Note: the PDK is modified. The flow below ran on IHP SG13G2 with a modified .lib file, in which the cells' delays, pin capacitances and power were randomly rescaled. The results are therefore not those of the original IHP SG13G2. The other PDK files (.lef, .gds, wire RC) are unchanged.

### src/rtl/game_stats_counter.sv
// rtl/game_stats_counter.sv - per-frame event qualification plus lives/score/fruit/timer counters
module game_stats_counter #(
  parameter int FRAMES_PER_SEC      = 30,
  parameter int GAME_SECONDS        = 99,
  parameter int HIT_COOLDOWN_FRAMES = 60,
  parameter int FRUIT_POINTS        = 2,
  parameter int MAX_FRUITS          = 10
) (
  input  logic       clk,
  input  logic       resetN,
  input  logic       startOfFrame,
  input  logic       game_on,
  input  logic       fruit_eaten,
  input  logic       fruit_lost,
  input  logic       monster_collision,
  input  logic       missile_hit,
  input  logic       key_touch,
  output logic [1:0] livesCounter,
  output logic [3:0] scoreCounter,
  output logic [3:0] fruitsCounter,
  output logic [6:0] timeLeft,
  output logic       timer_end,
  output logic       key_collision,
  output logic       hurtPulse
);

  localparam int               DIV_W     = (FRAMES_PER_SEC > 1) ? $clog2(FRAMES_PER_SEC) : 1;
  localparam logic [DIV_W-1:0] DIV_LAST  = DIV_W'(FRAMES_PER_SEC - 1);
  localparam logic [6:0]       TIME_LOAD = 7'(GAME_SECONDS);
  localparam logic [7:0]       COOL_LOAD = 8'(HIT_COOLDOWN_FRAMES);
  localparam logic [3:0]       FRUIT_MAX = 4'(MAX_FRUITS);
  localparam logic [4:0]       FRUIT_ADD = 5'(FRUIT_POINTS);

  logic [1:0]       lives_q, lives_d;
  logic [3:0]       score_q, score_d;
  logic [3:0]       fruits_q, fruits_d;
  logic [6:0]       time_q, time_d;
  logic             timer_end_q, timer_end_d;
  logic             key_pulse_q, key_pulse_d;
  logic             hurt_pulse_q, hurt_pulse_d;
  logic [DIV_W-1:0] div_q, div_d;
  logic [7:0]       cool_q, cool_d;
  logic             fruit_flag_q, fruit_flag_d;
  logic             hurt_flag_q, hurt_flag_d;
  logic             key_flag_q, key_flag_d;

  logic       frame_tick;
  logic       fruit_acc;
  logic       hurt_acc;
  logic       key_acc;
  logic [4:0] score_sum;

  // Qualify each event class: at most one acceptance per frame, and only while play is active.
  always_comb begin
    frame_tick = game_on & startOfFrame;
    fruit_acc  = game_on & (fruit_eaten | fruit_lost) & (~fruit_flag_q | startOfFrame)
                 & (fruits_q < FRUIT_MAX);
    hurt_acc   = game_on & (monster_collision | missile_hit) & (~hurt_flag_q | startOfFrame)
                 & (cool_q == 8'd0) & (lives_q != 2'd3);
    key_acc    = game_on & key_touch & (~key_flag_q | startOfFrame);
  end

  // Next-state for flags, counters, cooldown, frame divider and pulses.
  always_comb begin
    fruit_flag_d = fruit_flag_q;
    hurt_flag_d  = hurt_flag_q;
    key_flag_d   = key_flag_q;
    score_d      = score_q;
    fruits_d     = fruits_q;
    lives_d      = lives_q;
    cool_d       = cool_q;
    div_d        = div_q;
    time_d       = time_q;
    timer_end_d  = timer_end_q;
    key_pulse_d  = key_acc;
    hurt_pulse_d = hurt_acc;
    score_sum    = {1'b0, score_q} + FRUIT_ADD;

    // A frame start with no acceptance re-arms the class for the new frame.
    if (fruit_acc)       fruit_flag_d = 1'b1;
    else if (frame_tick) fruit_flag_d = 1'b0;
    if (hurt_acc)        hurt_flag_d  = 1'b1;
    else if (frame_tick) hurt_flag_d  = 1'b0;
    if (key_acc)         key_flag_d   = 1'b1;
    else if (frame_tick) key_flag_d   = 1'b0;

    // Both fruit inputs high in one cycle counts once, as an eaten fruit.
    if (fruit_acc) begin
      fruits_d = fruits_q + 4'd1;
      if (fruit_eaten) score_d = score_sum[4] ? 4'hF : score_sum[3:0];
    end

    // A fresh hit reloads the invulnerability window; otherwise it drains once per frame.
    if (hurt_acc) begin
      lives_d = lives_q + 2'd1;
      cool_d  = COOL_LOAD;
    end else if (frame_tick && (cool_q != 8'd0)) begin
      cool_d = cool_q - 8'd1;
    end

    // Seconds timer: the divider wraps once per second of active frames; 0 is terminal.
    if (frame_tick) begin
      if (div_q == DIV_LAST) begin
        div_d = '0;
        if (time_q != 7'd0) begin
          time_d = time_q - 7'd1;
          if (time_q == 7'd1) timer_end_d = 1'b1;
        end
      end else begin
        div_d = div_q + 1'b1;
      end
    end
  end

  // State register with asynchronous reset to the game-start values.
  always_ff @(posedge clk or negedge resetN) begin
    if (!resetN) begin
      lives_q      <= 2'd0;
      score_q      <= 4'd0;
      fruits_q     <= 4'd0;
      time_q       <= TIME_LOAD;
      timer_end_q  <= 1'b0;
      key_pulse_q  <= 1'b0;
      hurt_pulse_q <= 1'b0;
      div_q        <= '0;
      cool_q       <= 8'd0;
      fruit_flag_q <= 1'b0;
      hurt_flag_q  <= 1'b0;
      key_flag_q   <= 1'b0;
    end else begin
      lives_q      <= lives_d;
      score_q      <= score_d;
      fruits_q     <= fruits_d;
      time_q       <= time_d;
      timer_end_q  <= timer_end_d;
      key_pulse_q  <= key_pulse_d;
      hurt_pulse_q <= hurt_pulse_d;
      div_q        <= div_d;
      cool_q       <= cool_d;
      fruit_flag_q <= fruit_flag_d;
      hurt_flag_q  <= hurt_flag_d;
      key_flag_q   <= key_flag_d;
    end
  end

  assign livesCounter  = lives_q;
  assign scoreCounter  = score_q;
  assign fruitsCounter = fruits_q;
  assign timeLeft      = time_q;
  assign timer_end     = timer_end_q;
  assign key_collision = key_pulse_q;
  assign hurtPulse     = hurt_pulse_q;

endmodule

### config.mk
export PLATFORM = ihp-sg13g2
export DESIGN_NAME = game_stats_counter
export DESIGN_NICKNAME = d
export VERILOG_FILES = /design/src/rtl/game_stats_counter.sv
export SDC_FILE = /design/constraint.sdc
export NUM_CORES = 1
export LEC_CHECK = 0
export BUFFER_PORTS_ARGS = -buffer_cell sg13g2_buf_2
export CAP_MARGIN = 20
export CORE_AREA = 18 18 96 99
export CTS_CLUSTER_DIAMETER = 120
export DETAILED_ROUTE_END_ITERATION = 10
export DIE_AREA = 0 0 114 117
export LIB_FILES = /design/modified/sg13g2_stdcell_typ_1p20V_25C.lib
export PLACE_DENSITY = 0.77
export SYNTH_ARGS = -nofsm -noshare
export SYNTH_HDL_FRONTEND = slang
export SYNTH_SLANG_ARGS = --single-unit
### constraint.sdc
create_clock -name clk -period 1.2 [get_ports clk]
set_input_delay 0.12 -clock clk [delete_from_list [all_inputs] [get_ports clk]]
set_output_delay 0.12 -clock clk [all_outputs]
set_load 0.01 [all_outputs]
### ihp-sg13g2_excerpts/config.mk
# Excerpt of ihp-sg13g2/config.mk
# A value set with ?= is a default, which the design's own settings replace.
export DONT_USE_CELLS += \
sg13g2_lgcp_1 \
sg13g2_sighold \
sg13g2_slgcp_1 \
sg13g2_dfrbp_2
export MIN_ROUTING_LAYER    ?= Metal2
export MAX_ROUTING_LAYER    ?= Metal5
### ihp-sg13g2_excerpts/tech.lef
# Excerpt of ihp-sg13g2/lef/sg13g2_tech.lef
LAYER Metal2
  TYPE ROUTING ;
  DIRECTION VERTICAL ;
  PITCH 0.48 ;
  WIDTH 0.20 ;
END Metal2
LAYER Metal3
  TYPE ROUTING ;
  DIRECTION HORIZONTAL ;
  PITCH 0.42 ;
  WIDTH 0.20 ;
END Metal3
LAYER Metal4
  TYPE ROUTING ;
  DIRECTION VERTICAL ;
  PITCH 0.48 ;
  WIDTH 0.20 ;
END Metal4
LAYER Metal5
  TYPE ROUTING ;
  DIRECTION HORIZONTAL ;
  PITCH 0.42 ;
  WIDTH 0.20 ;
END Metal5
# Excerpt of ihp-sg13g2/lef/sg13g2_stdcell.lef
SITE CoreSite
  CLASS CORE ;
  SIZE 0.48 BY 3.78 ;
END CoreSite
### ihp-sg13g2_excerpts/setRC.tcl
# Excerpt of ihp-sg13g2/setRC.tcl
# kohm/um and pF/um, for estimates until the routed wires are extracted.
set_layer_rc -layer Metal2 -resistance 2.53519E-03 -capacitance 1.69121E-04
set_layer_rc -layer Metal3 -resistance 1.54329E-03 -capacitance 1.82832E-04
set_layer_rc -layer Metal4 -resistance 6.31424E-04 -capacitance 1.66454E-04
set_layer_rc -layer Metal5 -resistance 6.84051E-04 -capacitance 8.57431E-05
set_wire_rc -signal -resistance 2.07259E-03 -capacitance 1.73072E-04
set_wire_rc -clock -resistance 2.48603E-03 -capacitance 1.44812E-04
### ihp-sg13g2_excerpts/modified/cells.lib
/* modified .lib: these are not the original PDK's values */
/* Excerpt of the modified library that the flow read. Cells: for some kinds of gate, the type with
   the most total area after synthesis of run 1. It also covers part of the worst setup path after
   layout of run 1. Delay tables are given for some arcs of that path, cut to the rows and columns
   near its slews and loads. Where several tables fit an arc's edges, the slowest sets its delay;
   tables that set no delay on this path are left out. The other tables are samples, cut to their
   first index points. Everything else is left out. */
/* /design/modified/sg13g2_stdcell_typ_1p20V_25C.lib (modified) */
library (sg13g2_stdcell_typ_1p20V_25C) {
  delay_model : table_lookup;
  capacitive_load_unit (1,pf);
  leakage_power_unit : "1pW";
  time_unit : "1ns";
  voltage_unit : "1V";
  input_threshold_pct_fall : 50;
  input_threshold_pct_rise : 50;
  nom_voltage : 1.2;
  output_threshold_pct_fall : 50;
  output_threshold_pct_rise : 50;
  slew_lower_threshold_pct_fall : 20;
  slew_lower_threshold_pct_rise : 20;
  slew_upper_threshold_pct_fall : 80;
  slew_upper_threshold_pct_rise : 80;
  power_lut_template (POWER_7x7ds1) {
    variable_1 : input_transition_time;
    variable_2 : total_output_net_capacitance;
  }
  lu_table_template (TIMING_DELAY_7x7ds1) {
    variable_1 : input_net_transition;
    variable_2 : total_output_net_capacitance;
  }
  power_lut_template (passive_POWER_7x1ds1) {
    variable_1 : input_transition_time;
  }
  cell (sg13g2_a21o_1) {
    area : 12.7008;
    cell_leakage_power : 186.789;
    pin (X) {
      direction : "output";
      function : "((A1*A2)+B1)";
      timing () {
        related_pin : "A1";
        timing_sense : positive_unate;
        timing_type : combinational;
        cell_rise (TIMING_DELAY_7x7ds1) {
          index_1 ("0.0186, 0.0966");
          index_2 ("0.001, 0.0234");
          values ( \
            "0.0694611, 0.130256", \
            "0.100313, 0.161215" \
          );
        }
      }
      internal_power () {
        related_pin : "B1";
        rise_power (POWER_7x7ds1) {
          index_1 ("0.0186, 0.0966");
          index_2 ("0.001, 0.0234");
          values ( \
            "0.0076765, 0.00818763", \
            "0.0072392, 0.00767299" \
          );
        }
      }
    }
    pin (A1) {
      direction : "input";
      capacitance : 0.00214689;
    }
    pin (A2) {
      direction : "input";
      capacitance : 0.0022178;
    }
    pin (B1) {
      direction : "input";
      capacitance : 0.00207899;
    }
  }
  cell (sg13g2_and4_1) {
    area : 14.5152;
    cell_leakage_power : 126.084;
    pin (X) {
      direction : "output";
      function : "(A*B*C*D)";
      timing () {
        related_pin : "A";
        timing_sense : positive_unate;
        timing_type : combinational;
        cell_rise (TIMING_DELAY_7x7ds1) {
          index_1 ("0.0186, 0.0966, 0.174");
          index_2 ("0.001, 0.0234, 0.039");
          values ( \
            "0.12061, 0.208449, 0.256751", \
            "0.152492, 0.241058, 0.289274", \
            "0.178531, 0.268069, 0.316606" \
          );
        }
      }
    }
    pin (A) {
      direction : "input";
      capacitance : 0.0021091;
    }
    pin (B) {
      direction : "input";
      capacitance : 0.00222125;
    }
    pin (C) {
      direction : "input";
      capacitance : 0.00221716;
    }
    pin (D) {
      direction : "input";
      capacitance : 0.00222424;
    }
  }
  cell (sg13g2_buf_2) {
    area : 9.072;
    pin (X) {
      direction : "output";
      function : "A";
      timing () {
        related_pin : "A";
        timing_sense : positive_unate;
        timing_type : combinational;
        cell_rise (TIMING_DELAY_7x7ds1) {
          index_1 ("0.0966, 0.174, 0.3294");
          index_2 ("0.001, 0.0468");
          values ( \
            "0.0935084, 0.164723", \
            "0.117733, 0.190429", \
            "0.152792, 0.229717" \
          );
        }
      }
    }
    pin (A) {
      direction : "input";
      capacitance : 0.00238353;
    }
  }
  cell (sg13g2_dfrbpq_1) {
    area : 48.9888;
    cell_leakage_power : 587.093;
    pin (Q) {
      direction : "output";
      function : "IQ";
      timing () {
        related_pin : "CLK";
        timing_sense : non_unate;
        timing_type : rising_edge;
        cell_fall (TIMING_DELAY_7x7ds1) {
          index_1 ("0.0186, 0.0966");
          index_2 ("0.001, 0.0234, 0.039");
          values ( \
            "0.137314, 0.186115, 0.216921", \
            "0.170786, 0.219699, 0.250627" \
          );
        }
      }
    }
    pin (CLK) {
      direction : "input";
      capacitance : 0.00304665;
      internal_power () {
        rise_power (passive_POWER_7x1ds1) {
          index_1 ("0.0186, 0.0966, 0.174");
          values ( \
            "0.0122619, 0.0118332, 0.0118625" \
          );
        }
      }
    }
    pin (D) {
      direction : "input";
      capacitance : 0.00156158;
    }
    pin (RESET_B) {
      direction : "input";
      capacitance : 0.00559533;
    }
    ff (IQ,IQN) {
      clear : "RESET_B'";
      clocked_on : "CLK";
      next_state : "D";
    }
  }
  cell (sg13g2_inv_1) {
    area : 5.4432;
    cell_leakage_power : 50.4026;
    pin (Y) {
      direction : "output";
      function : "!(A)";
      timing () {
        related_pin : "A";
        timing_sense : negative_unate;
        timing_type : combinational;
        cell_rise (TIMING_DELAY_7x7ds1) {
          index_1 ("0.0186, 0.0966");
          index_2 ("0.001, 0.0234");
          values ( \
            "0.0292019, 0.120554", \
            "0.0565634, 0.180878" \
          );
        }
      }
    }
    pin (A) {
      direction : "input";
      capacitance : 0.00212191;
    }
  }
  cell (sg13g2_mux2_1) {
    area : 18.144;
    cell_leakage_power : 182.291;
    pin (X) {
      direction : "output";
      function : "(!S*A0)+(S*A1)";
      timing () {
        related_pin : "A0";
        timing_sense : positive_unate;
        timing_type : combinational;
        cell_rise (TIMING_DELAY_7x7ds1) {
          index_1 ("0.0186, 0.0966, 0.174");
          index_2 ("0.001, 0.0234, 0.039");
          values ( \
            "0.0730967, 0.138437, 0.179507", \
            "0.105955, 0.171603, 0.212762", \
            "0.128315, 0.194789, 0.236081" \
          );
        }
      }
    }
    pin (A0) {
      direction : "input";
      capacitance : 0.00305861;
    }
    pin (A1) {
      direction : "input";
      capacitance : 0.00317307;
    }
    pin (S) {
      direction : "input";
      capacitance : 0.00555534;
    }
  }
  cell (sg13g2_nand2_1) {
    area : 7.2576;
    pin (Y) {
      direction : "output";
      function : "!(A*B)";
      timing () {
        related_pin : "B";
        timing_sense : negative_unate;
        timing_type : combinational;
        cell_fall (TIMING_DELAY_7x7ds1) {
          index_1 ("0.0186, 0.0966");
          index_2 ("0.001, 0.0234");
          values ( \
            "0.0329572, 0.120485", \
            "0.0561127, 0.155156" \
          );
        }
      }
    }
    pin (A) {
      direction : "input";
      capacitance : 0.00251076;
    }
    pin (B) {
      direction : "input";
      capacitance : 0.00259096;
    }
  }
  cell (sg13g2_nand3_1) {
    area : 9.072;
    cell_leakage_power : 115.084;
    pin (Y) {
      direction : "output";
      function : "!(A*B*C)";
    }
    pin (A) {
      direction : "input";
      capacitance : 0.0025054;
    }
    pin (B) {
      direction : "input";
      capacitance : 0.00261826;
    }
    pin (C) {
      direction : "input";
      capacitance : 0.00259188;
    }
  }
  cell (sg13g2_nor2_1) {
    area : 7.2576;
    cell_leakage_power : 93.7036;
    pin (Y) {
      direction : "output";
      function : "!(A+B)";
      timing () {
        related_pin : "A";
        timing_sense : negative_unate;
        timing_type : combinational;
        cell_rise (TIMING_DELAY_7x7ds1) {
          index_1 ("0.0186, 0.0966");
          index_2 ("0.001, 0.0234");
          values ( \
            "0.0578881, 0.238625", \
            "0.0905426, 0.281575" \
          );
        }
      }
    }
    pin (A) {
      direction : "input";
      capacitance : 0.00334475;
    }
    pin (B) {
      direction : "input";
      capacitance : 0.00321097;
    }
  }
  cell (sg13g2_o21ai_1) {
    area : 9.072;
    cell_leakage_power : 120.308;
    pin (Y) {
      direction : "output";
      function : "!((A1+A2)*B1)";
      timing () {
        related_pin : "A1";
        timing_sense : negative_unate;
        timing_type : combinational;
        cell_rise (TIMING_DELAY_7x7ds1) {
          index_1 ("0.0186, 0.0966");
          index_2 ("0.001, 0.0234");
          values ( \
            "0.0601573, 0.201264", \
            "0.0858135, 0.230429" \
          );
        }
      }
      internal_power () {
        related_pin : "B1";
        rise_power (POWER_7x7ds1) {
          index_1 ("0.0186, 0.0966, 0.174");
          index_2 ("0.001, 0.0234, 0.039");
          values ( \
            "0.00226124, 0.00294696, 0.00293678", \
            "0.00205646, 0.00263182, 0.00268385", \
            "0.00225444, 0.00243867, 0.00262073" \
          );
        }
      }
    }
    pin (A1) {
      direction : "input";
      capacitance : 0.00357384;
    }
    pin (A2) {
      direction : "input";
      capacitance : 0.00354104;
    }
    pin (B1) {
      direction : "input";
      capacitance : 0.00340221;
    }
  }
  cell (sg13g2_or2_1) {
    area : 9.072;
    cell_leakage_power : 166.598;
    pin (X) {
      direction : "output";
      function : "(A+B)";
    }
    pin (A) {
      direction : "input";
      capacitance : 0.00207375;
    }
    pin (B) {
      direction : "input";
      capacitance : 0.00192958;
    }
  }
  cell (sg13g2_or3_1) {
    area : 12.7008;
    pin (X) {
      direction : "output";
      function : "(A+B+C)";
      timing () {
        related_pin : "A";
        timing_sense : positive_unate;
        timing_type : combinational;
        cell_fall (TIMING_DELAY_7x7ds1) {
          index_1 ("0.0186, 0.0966, 0.174");
          index_2 ("0.001, 0.0234");
          values ( \
            "0.15025, 0.234937", \
            "0.180769, 0.265631", \
            "0.202075, 0.288273" \
          );
        }
      }
    }
    pin (A) {
      direction : "input";
      capacitance : 0.00217915;
    }
    pin (B) {
      direction : "input";
      capacitance : 0.00212321;
    }
    pin (C) {
      direction : "input";
      capacitance : 0.00201859;
    }
  }
  cell (sg13g2_or4_1) {
    area : 14.5152;
    pin (X) {
      direction : "output";
      function : "(A+B+C+D)";
      timing () {
        related_pin : "D";
        timing_sense : positive_unate;
        timing_type : combinational;
        cell_fall (TIMING_DELAY_7x7ds1) {
          index_1 ("0.0186, 0.0966");
          index_2 ("0.001, 0.0234");
          values ( \
            "0.15901, 0.257006", \
            "0.188231, 0.286627" \
          );
        }
      }
    }
    pin (A) {
      direction : "input";
      capacitance : 0.00217379;
    }
    pin (B) {
      direction : "input";
      capacitance : 0.00209761;
    }
    pin (C) {
      direction : "input";
      capacitance : 0.00207009;
    }
    pin (D) {
      direction : "input";
      capacitance : 0.00200112;
    }
  }
  cell (sg13g2_xnor2_1) {
    area : 14.5152;
    cell_leakage_power : 309.68;
    pin (Y) {
      direction : "output";
      function : "!(A^B)";
      timing () {
        related_pin : "B";
        timing_sense : positive_unate;
        timing_type : combinational;
        when : "A";
        cell_fall (TIMING_DELAY_7x7ds1) {
          index_1 ("0.0186, 0.0966");
          index_2 ("0.001, 0.0234");
          values ( \
            "0.0827309, 0.187668", \
            "0.119552, 0.227264" \
          );
        }
      }
    }
    pin (A) {
      direction : "input";
      capacitance : 0.00601532;
    }
    pin (B) {
      direction : "input";
      capacitance : 0.00544449;
    }
  }
}
(results with the modified .lib)
Use of the excerpt's cells after synthesis of run 1

Instances and area:

| library cell     | number | total area (µm²) |
|---|---|---|
| dfrbpq_1         | 36     | 1763.6 |
| o21ai_1          | 12     | 108.9 |
| a21o_1           | 8      | 101.6 |
| xnor2_1          | 7      | 101.6 |
| inv_1            | 15     | 81.6 |
| nand3_1          | 9      | 81.6 |
| nand2_1          | 11     | 79.8 |
| nor2_1           | 10     | 72.6 |
| or2_1            | 5      | 45.4 |
| and4_1           | 2      | 29.0 |
| or4_1            | 2      | 29.0 |
| mux2_1           | 1      | 18.1 |
| or3_1            | 1      | 12.7 |
| other types (13) | 33     | 353.8 |
| all cells        | 152    | 2879.4 |

Slew, load and delay along the final worst setup path of run 1

Loads are pin plus wire capacitance. Wire resistance can move a delay away from a plain table lookup.

Path kind: flip-flop to flip-flop
Launch clock arrival: 0.2213 ns

Arcs:

| library cell | pins     | edge in and out | wire delay to the input (ns) | input slew (ns) | load (pF) | arc delay (ns) |
|---|---|---|---|---|---|---|
| dfrbpq_1     | CLK to Q | rise to fall    | 0.0000                       | 0.0416          | 0.0225    | 0.1939 |
| or3_1        | A to X   | fall to fall    | 0.0002                       | 0.0680          | 0.0050    | 0.1845 |
| or4_1        | D to X   | fall to fall    | 0.0000                       | 0.0443          | 0.0076    | 0.1976 |
| o21ai_1      | A1 to Y  | fall to rise    | 0.0000                       | 0.0620          | 0.0168    | 0.1752 |
| buf_2        | A to X   | rise to rise    | 0.0002                       | 0.1848          | 0.0087    | 0.1324 |
| nand2_1      | B to Y   | rise to fall    | 0.0001                       | 0.0362          | 0.0077    | 0.0650 |
| xnor2_1      | B to Y   | fall to fall    | 0.0001                       | 0.0581          | 0.0024    | 0.1082 |

Arrival time: 1.2786 ns
Required time: 1.3180 ns
Path slack: 0.0393 ns

(results with the modified .lib)
==> impl_metrics.csv, run 1 <==
group,metric,value,unit
final_layout,final_common_cell,"dfrbpq_1",
placement,postPlaceCellArea,3220,um^2
clock_network,clock_latency,0.22,ns
sta,fin_crit,1.16,ns
route,ant_nets,0,
global_routing,gr-usage-all-layers,5.40,%
sta,worstMarginPinSlew,0.248,ns
final_layout,final_net_count,219,
worst_setup_path,critical_path_class,"reg -> reg",
final_layout,seq_area,1770,um^2
global_routing,antenna_found_initial,0,
route,post_drt_via_cell_ratio,5.87,
clock_network,clock_path_buffers,2,
pwr,ir_worst_vdd,6.80,mV
clock_network,htreeDepth,3,
logic_synthesis,yosys.cell_types.count,26,
worst_setup_path,timing.critical_path.to_type,"register",
global_routing,grt_pass1_wl,7.67,mm
final_layout,design_area,3480,um^2
global_routing,grt_overflow_total,0,
die,io_pins,29,
pwr,power_density,1230,nW/um^2
final_layout,post_route_cells_drive_above_1_share,23.6,%
pwr,p_leak,234,nW
pwr,p_switching,797,uW
sta,drv_fanout,0,
final_layout,area_delta_synth_final,20.9,%
worst_setup_path,start_kind,"register",
sta,period_share,96.7,%
global_routing,grt_pass1_vias,1210,
route,drt_wl_total,4.89,mm
final_layout,final_util,56.4,%
route,first_iter_violations,70,
outcome,status,"complete, no violations",
placement,pre_cts_ws,-0.0173,ns
clock_network,clkTransAtPathRegs,0.04,ns
worst_setup_path,r2r_slack,0.04,ns
pwr,p_clk_share,21.9,%
pwr,p_sw_share,18.7,%
global_routing,grt_max_degree,9,
sta,clock_skew,0.00314,ns
placement,io_buffers,28,
final_layout,num_antenna_cells,0,
sta,max_freq,0.862,GHz
worst_hold_path,hold_path.class,"in -> reg",
sta,slew_headroom,90.1,%
sta,setup_violations,0,
die,initial_core_util,46.6,%
pwr,power,4.27,mW
clock_network,postCtsHoldBufs,0,
sta,hold_violations,0,
sta,maxSlewViolCount,0,
pwr,power_frac_comb,18.5,%
route,first_pass_iters,4,
run,cap_violations,0,
logic_synthesis,synthesis.area,2880,um^2
clock_network,cts_tree,"built",
logic_synthesis,syn-mean-instance-area,18.9,um^2
placement,dpl.hpwl,3.69,mm
route,remaining_drc_errors,0,
sta,hold_slack,0.0574,ns
worst_setup_path,crit_fanout,4,
sta,setup_slack,0.0393,ns
die,taps,0,
logic_synthesis,yosysWarnings,1,
final_layout,fillers,326,
final_layout,final_cell_mix,"34 x dfrbpq_1, 31 x buf_2, 16 x buf_1",
pwr,seqPwrFrac,59.7,%
logic_synthesis,synthCells,152,
route,vias,1244,
die,die_w,114,um
placement,gp_congestion,0.454,
clock_network,root_buffer,"buf_4",
sta,setup_tns,0,ns
route,wl_per_cell,23.1,um
worst_setup_path,crit_arrival,1.28,ns
die,row_count,21,
die,design.core.area,6170,um^2
clock_network,numCtsBuffers,9,
logic_synthesis,ys_seq_elements,36,
final_layout,fin_cells,212,
logic_synthesis,syn-num-nets,161,
sta,rsz0062_at_grt,"yes",
pwr,p_int,3.47,mW
die,die_h,117,um
placement,dp_cells,191,
logic_synthesis,ys_seq_area_share,61.2,%
worst_setup_path,cp.required,1.32,ns
die,dieArea,13300,um^2
clock_network,cts_sinks,36,
final_layout,multi_input_area,1050,um^2
-- worst paths after layout --
path	from	end	depth (start not counted)
max	cool_q[1]	cool_q[2]	6
min	key_touch	key_collision	3
max reg2reg	cool_q[1]	cool_q[2]	6
min reg2reg	key_flag_q	key_collision	1
max in group asynchronous	resetN	div_q[1]	3
min in group asynchronous	resetN	cool_q[7]	1
-- synth_stat cells --
cell type  count  area (um^2)
nor4_1         4         43.5
or3_1          1         12.7
xnor2_1        7          102
and4_1         2         29.0
nor2b_1        3         27.2
or4_1          2         29.0
a21oi_1        6         54.4
xor2_1         4         58.1
nand3b_1       1         12.7
mux2_1         1         18.1
nand2b_1       6         54.4
nand2_1       11         79.8
or2_1          5         45.4
dfrbpq_1      36         1760
nor3_1         2         18.1
inv_1         15         81.6
nor4_2         1         21.8
nand4_1        1         10.9
and3_1         1         12.7
nand3_1        9         81.6
nor2_2         1         10.9
a22oi_1        1         10.8
a21o_1         8          102
and2_1         2         18.1
nor2_1        10         72.6
o21ai_1       12          109
-- worst max-delay path, cell delays in order, from the launching register on --
cell	delay, ns
dfrbpq_1	0.19
or3_1	0.18
or4_1	0.20
o21ai_1	0.18
buf_2	0.13
nand2_1	0.06
xnor2_1	0.11
-- layer usage --
layer	track usage [%]	routed length, um
Metal5	0	0
Metal4	0.173	160
Metal3	7.42	1810
Metal2	14.7	2920
-- registers in the layout (all words and copies together), names as in the netlist, 2 cells and up --
register,cells
cool_q,8
div_q,5
fruitsCounter,4
timeLeft,7
scoreCounter,4
livesCounter,2
-- kinds of logic (layout without fill, tap and decap cells) --
logic type	after synthesis	after routing	synth area share, %
flip-flops	36	36	61.2
AO/OA/AOI/OAI	27	27	9.58
buffers and inverters	15	75	2.84
AND/OR/NAND/NOR	62	62	20.2
XOR/XNOR	11	11	5.55
multiplexers	1	1	0.630
-- final cells by class --
class | instances | area share, %
clock buffers | 13 | 5.42
inverters | 15 | 2.35
multi-input cells | 101 | 30.0
flip-flops and latches | 36 | 50.8
repair buffers | 47 | 11.4
-- power by group through the flow --
stage	Clock (mW)	Sequential, mW	Combinational [mW]
after floorplan	0	2.53	0.440
after global placement	0	2.53	0.730
after detailed placement	0	2.56	0.753
after CTS	0.949	2.54	0.764
after global routing	1.00	2.58	0.861
final	0.933	2.55	0.788
-- timing repair --
| item | 4_1_cts | 5_1_grt |
|---|---|---|
| hold endpoints to repair | 0 | 0 |
| endpoints found under the setup margin | 1 | 7 |
| setup buffers | 1 | 7 |
| pin swaps | 1 | 7 |
| resized for setup | 0 | 5 |
(Power assumes the default switching activity.)
==> run 2: changes to the inputs <==
--- a/config.mk
+++ b/config.mk
@@ -11,8 +11,10 @@
 export CTS_CLUSTER_DIAMETER = 120
 export DETAILED_ROUTE_END_ITERATION = 10
 export DIE_AREA = 0 0 114 117
+export HOLD_SLACK_MARGIN = 0.15
 export LIB_FILES = /design/modified/sg13g2_stdcell_typ_1p20V_25C.lib
-export PLACE_DENSITY = 0.77
+export PLACE_DENSITY_LB_ADDON = 0.08
+export SETUP_SLACK_MARGIN = 0.15
 export SYNTH_ARGS = -nofsm -noshare
 export SYNTH_HDL_FRONTEND = slang
 export SYNTH_SLANG_ARGS = --single-unit
(results with the modified .lib)
==> run 2 against run 1 <==
Sequential power hardly changed. Clock power increased by 2%. First-iteration DRC count grew 27%. Clock skew up 0.0030 ns. Clock-buffer cell count unchanged.
==> impl_metrics.csv, run 2 (synthesis results as in run 1) <==
group,metric,value,unit
global_routing,gr-usage-all-layers,5.70,%
worst_hold_path,hold_path.class,"in -> reg",
pwr,p_leak,214,nW
clock_network,cts_sinks,36,
sta,max_freq,0.911,GHz
placement,dp_cells,191,
final_layout,post_route_cells_drive_above_1_share,31.5,%
sta,maxSlewViolCount,0,
final_layout,seq_area,1780,um^2
sta,fin_crit,1.10,ns
die,die_h,117,um
die,row_count,21,
final_layout,largest_reg_flops,8,
die,initial_core_util,46.6,%
final_layout,multi_input_area,1110,um^2
clock_network,root_buffer,"buf_4",
route,first_iter_violations,89,
worst_setup_path,critical_path_class,"reg -> reg",
global_routing,grt_max_degree,9,
die,dieArea,13300,um^2
route,remaining_drc_errors,0,
route,wl_metal2,3.29,mm
route,wl_metal4,126,um
worst_setup_path,cp.required,1.32,ns
route,drt_wl_total,5.55,mm
clock_network,htreeDepth,3,
sta,hold_violations,0,
global_routing,antenna_found_initial,0,
sta,drv_fanout,0,
final_layout,fin_cells,238,
sta,period_share,91.5,%
global_routing,grt_pass1_wl,8.27,mm
sta,worstMarginPinSlew,0.239,ns
pwr,power_density,1190,nW/um^2
sta,clock_skew,0.00615,ns
clock_network,numCtsBuffers,9,
placement,dpl.hpwl,3.39,mm
worst_setup_path,crit_arrival,1.22,ns
route,wl_per_cell,23.3,um
outcome,status,"complete, no violations",
final_layout,final_net_count,245,
clock_network,clock_path_buffers,2,
clock_network,cts_tree,"built",
route,wl_metal3,2.13,mm
global_routing,grt_pass1_vias,1374,
clock_network,clock_latency,0.23,ns
worst_setup_path,start_kind,"register",
die,die_w,114,um
worst_setup_path,r2r_slack,0.10,ns
final_layout,fillers,328,
die,taps,0,
pwr,power,4.50,mW
final_layout,final_common_cell,"buf_2",
route,post_drt_via_cell_ratio,5.61,
final_layout,area_delta_synth_final,31.6,%
sta,slew_headroom,90.5,%
sta,rsz0062_at_grt,"yes",
global_routing,grt_overflow_total,0,
clock_network,clkTransAtPathRegs,0.04,ns
route,ant_nets,0,
worst_setup_path,timing.critical_path.to_type,"register",
run,cap_violations,0,
worst_setup_path,crit_fanout,4,
route,vias,1336,
sta,setup_violations,0,
final_layout,num_antenna_cells,0,
die,io_pins,29,
final_layout,top_register,"cool_q",
final_layout,final_cell_mix,"36 x buf_2, 34 x buf_1, 25 x dfrbpq_1",
die,design.core.area,6170,um^2
sta,setup_tns,0,ns
placement,gp_congestion,0.505,
pwr,ir_worst_vdd,8.19,mV
route,first_pass_iters,4,
placement,io_buffers,28,
run 2: changes by cell type in the layout (fill, tap and decap cells not counted), sizes merged:
| cell | previous run | this run |
|---|---|---|
| buf | 60 | 83 |
| dlygate4sd3 | 0 | 3 |
run 2: what timing repair did:
item	in CTS	in global routing
resized for setup	15	16
endpoints found under the hold margin	5	0
gates cloned	0	0
pin swaps	7	8
hold buffers	3	0
setup buffers	22	9
endpoints found under the setup margin	10	18
run 2: through the flow:
stage	utilization [%]	area, um^2	hold WS, ns	setup slack, ns
final	61.4	3790	0.172	0.102
after global routing	61.4	3790	0.169	0.00465
after global placement	52.1	3210	0.223	0.0514
after CTS	59.1	3650	0.166	0.112
after floorplan	-	2880	0.191	0.0972
after detailed placement	52.1	3210	0.235	0.0440
run 2: report_power, final:
part	switching (mW)	internal, mW
logic	0.394	0.627
clock network	0.306	0.642
registers	0.179	2.36
run 2: cell type report:
cell class / instances / area share [%]
timing repair buffer: 73 / 16.4
multi-input combinational: 101 / 29.3
inverter: 15 / 2.25
sequential: 36 / 47.1
clock buffer: 13 / 4.98
run 2: critical path, cell delays in order (launching register included):
cell and delay [ns]:
dfrbpq_2 0.17, nand2b_1 0.10, buf_1 0.08, buf_1 0.07, buf_1 0.07, or2_1 0.17
nor4_2 0.21, or2_1 0.13
run 2: final timing paths:
kind,from,end,cells past startpoint
max,div_q[1],timer_end,7
min,fruit_eaten,scoreCounter[1],3
max reg2reg,div_q[1],timer_end,7
min reg2reg,scoreCounter[0],scoreCounter[0],1
max in group asynchronous,resetN,livesCounter[1],3
min in group asynchronous,resetN,cool_q[0],2
run 2: metal layers:
metal   track usage [%]  share of wire (%)  vias to the layer above
Metal5                0                  0                        -
Metal1                -                  -                      719
Metal2             14.7                 59                      588
Metal3             8.64                 38                       29
Metal4                0                2.3                        0
==> run 3: changes to the inputs <==
--- a/config.mk
+++ b/config.mk
@@ -5,10 +5,11 @@
 export SDC_FILE = /design/constraint.sdc
 export NUM_CORES = 1
 export LEC_CHECK = 0
-export BUFFER_PORTS_ARGS = -buffer_cell sg13g2_buf_2
+export BUFFER_PORTS_ARGS = -buffer_cell sg13g2_buf_4
 export CAP_MARGIN = 20
 export CORE_AREA = 18 18 96 99
 export CTS_CLUSTER_DIAMETER = 120
+export CTS_CLUSTER_SIZE = 8
 export DETAILED_ROUTE_END_ITERATION = 10
 export DIE_AREA = 0 0 114 117
 export HOLD_SLACK_MARGIN = 0.15
(results with the modified .lib)
==> run 3 against run 2 <==
Combinational power is essentially flat. Largest cell class unchanged. Global-route usage shrank 0.32 points. Routed wire length shrank 11%. Non-clock buffer count shrank 7. Die area is the same. Clock power shrank 1%. Register-to-register slack is essentially flat.
==> impl_metrics.csv, run 3 (synthesis results as in run 1) <==
group,metric,value,unit
worst_setup_path,critical_path_class,"reg -> reg",
pwr,p_clk_share,20.8,%
placement,io_buffers,28,
sta,worstMarginPinSlew,0.240,ns
clock_network,numCtsBuffers,9,
worst_setup_path,r2r_cells,6,
clock_network,cts_tree,"built",
final_layout,top_register,"cool_q",
final_layout,final_common_cell,"buf_4",
global_routing,grt.metal2_usage,13.9,%
route,drt_wl_total,4.91,mm
route,post_drt_via_cell_ratio,5.40,
pwr,seqPwrFrac,56.4,%
placement,pre_cts_ws,0.0164,ns
final_layout,post_route_cells_drive_above_1_share,26.8,%
placement,dpl.hpwl,3.50,mm
global_routing,antenna_found_initial,0,
route,wl_metal2,2.86,mm
final_layout,design_area,3870,um^2
die,dieArea,13300,um^2
die,die_w,114,um
placement,gp_congestion,0.488,
route,vias,1248,
worst_setup_path,timing.critical_path.to_type,"register",
sta,rsz0062_at_grt,"yes",
pwr,ir_worst_vdd,6.44,mV
placement,postPlaceCellArea,3370,um^2
route,remaining_drc_errors,0,
worst_hold_path,hold_path_depth,3,
route,wl_metal4,52,um
pwr,power_density,1160,nW/um^2
die,initial_core_util,46.6,%
die,design.core.area,6170,um^2
sta,clock_skew,0.00615,ns
final_layout,final_cell_mix,"41 x buf_4, 30 x dfrbpq_1, 29 x buf_1",
global_routing,grt_pass1_vias,1317,
sta,fin_crit,1.09,ns
sta,setup_slack,0.113,ns
worst_setup_path,start_kind,"register",
clock_network,cts_sinks,36,
sta,period_share,90.6,%
pwr,power_frac_comb,22.8,%
global_routing,gr-usage-all-layers,5.38,%
pwr,p_switching,818,uW
worst_setup_path,r2r_slack,0.11,ns
worst_setup_path,crit_fanout,3,
global_routing,grt_max_degree,9,
worst_hold_path,hold_path.class,"in -> reg",
route,first_iter_violations,41,
pwr,p_int,3.68,mW
sta,slew_headroom,90.4,%
sta,max_freq,0.920,GHz
outcome,status,"complete, no violations",
final_layout,fillers,321,
clock_network,clkTransAtPathRegs,0.04,ns
clock_network,root_buffer,"buf_4",
sta,maxSlewViolCount,0,
route,wl_per_cell,21.3,um
final_layout,largest_reg_flops,8,
global_routing,metal3_usage,8.17,%
pwr,p_sw_share,18.2,%
final_layout,area_delta_synth_final,34.5,%
pwr,p_leak,211,nW
final_layout,num_antenna_cells,0,
placement,dp_cells,191,
die,die_h,117,um
die,row_count,21,
worst_setup_path,crit_arrival,1.19,ns
global_routing,grtUsagemetal4,0,%
worst_setup_path,r2r-end,"timeLeft[3]",
sta,drv_fanout,0,
final_layout,fin_cells,231,
global_routing,grt_overflow_total,0,
route,first_pass_iters,4,
final_layout,final_util,62.7,%
sta,hold_violations,0,
global_routing,grt_pass1_wl,7.79,mm
clock_network,clock_latency,0.22,ns
worst_hold_path,min_to,"scoreCounter[1]",
die,taps,0,
clock_network,htreeDepth,3,
final_layout,final_net_count,238,
worst_setup_path,cp.required,1.31,ns
die,io_pins,29,
clock_network,clock_path_buffers,2,
route,ant_nets,0,
pwr,power,4.49,mW
sta,hold_slack,0.184,ns
worst_setup_path,r2r_start,"div_q[0]",
run,cap_violations,0,
sta,setup_tns,0,ns
sta,setup_violations,0,
global_routing,grt_most_used_layer,"Metal2",
route,wl_metal3,2.00,mm
worst_hold_path,min_from,"fruit_eaten",
==> run 3: worst max path at each step <==
| stage | startpoint | to | slack [ns] | depth (start not counted) |
|---|---|---|---|---|
| 2_1_floorplan | div_q[0] | timeLeft[3] | 0.1 | 5 |
| 3_3_place_gp | cool_q[2] | cool_q[4] | 0.05 | 5 |
| 3_5_place_dp | cool_q[2] | cool_q[4] | 0.02 | 5 |
| 4_1_cts | cool_q[2] | cool_q[4] | 0.11 | 5 |
| 5_1_grt | div_q[0] | timeLeft[3] | 0.04 | 6 |
| 6_report | div_q[0] | timeLeft[3] | 0.11 | 6 |
==> run 3: critical path, cell delays in order (launching register included) <==
cell and delay, ns:
dfrbpq_2 0.17, nand3_1 0.13, nor4_2 0.22, buf_1 0.12, nand3_1 0.10, nor2_2 0.11, xor2_1 0.12
==> run 3: what timing repair did <==
item	CTS	global route
setup endpoints to repair	8	17
pin swaps	5	11
gates resized for setup	6	12
hold buffers	5	0
gates cloned	0	0
endpoints found under the hold margin	3	0
setup buffers	12	10
==> run 3: area by class of cell <==
class                   instances  area, um^2  share of cell area, %
multi-input cells             101        1090                   28.2
clock buffers                  13         189                   4.87
flip-flops and latches         36        1770                   45.8
repair buffers                 66         735                   19.0
inverters                      15        83.5                   2.16
==> run 3: power by group through the flow <==
stage | logic [mW] | clock network, mW | registers [mW]
finish | 1.02 | 0.935 | 2.54
detailed placement | 0.865 | 0 | 2.56
floorplan | 0.440 | 0 | 2.53
CTS | 0.939 | 0.948 | 2.53
global route | 1.10 | 1.00 | 2.58
global placement | 0.846 | 0 | 2.54
==> run 3: routing by layer <==
metal,part of all wire (%),up-vias
Metal5,0,-
Metal1,-,700
Metal3,41,12
Metal2,58,536
Metal4,1.1,0
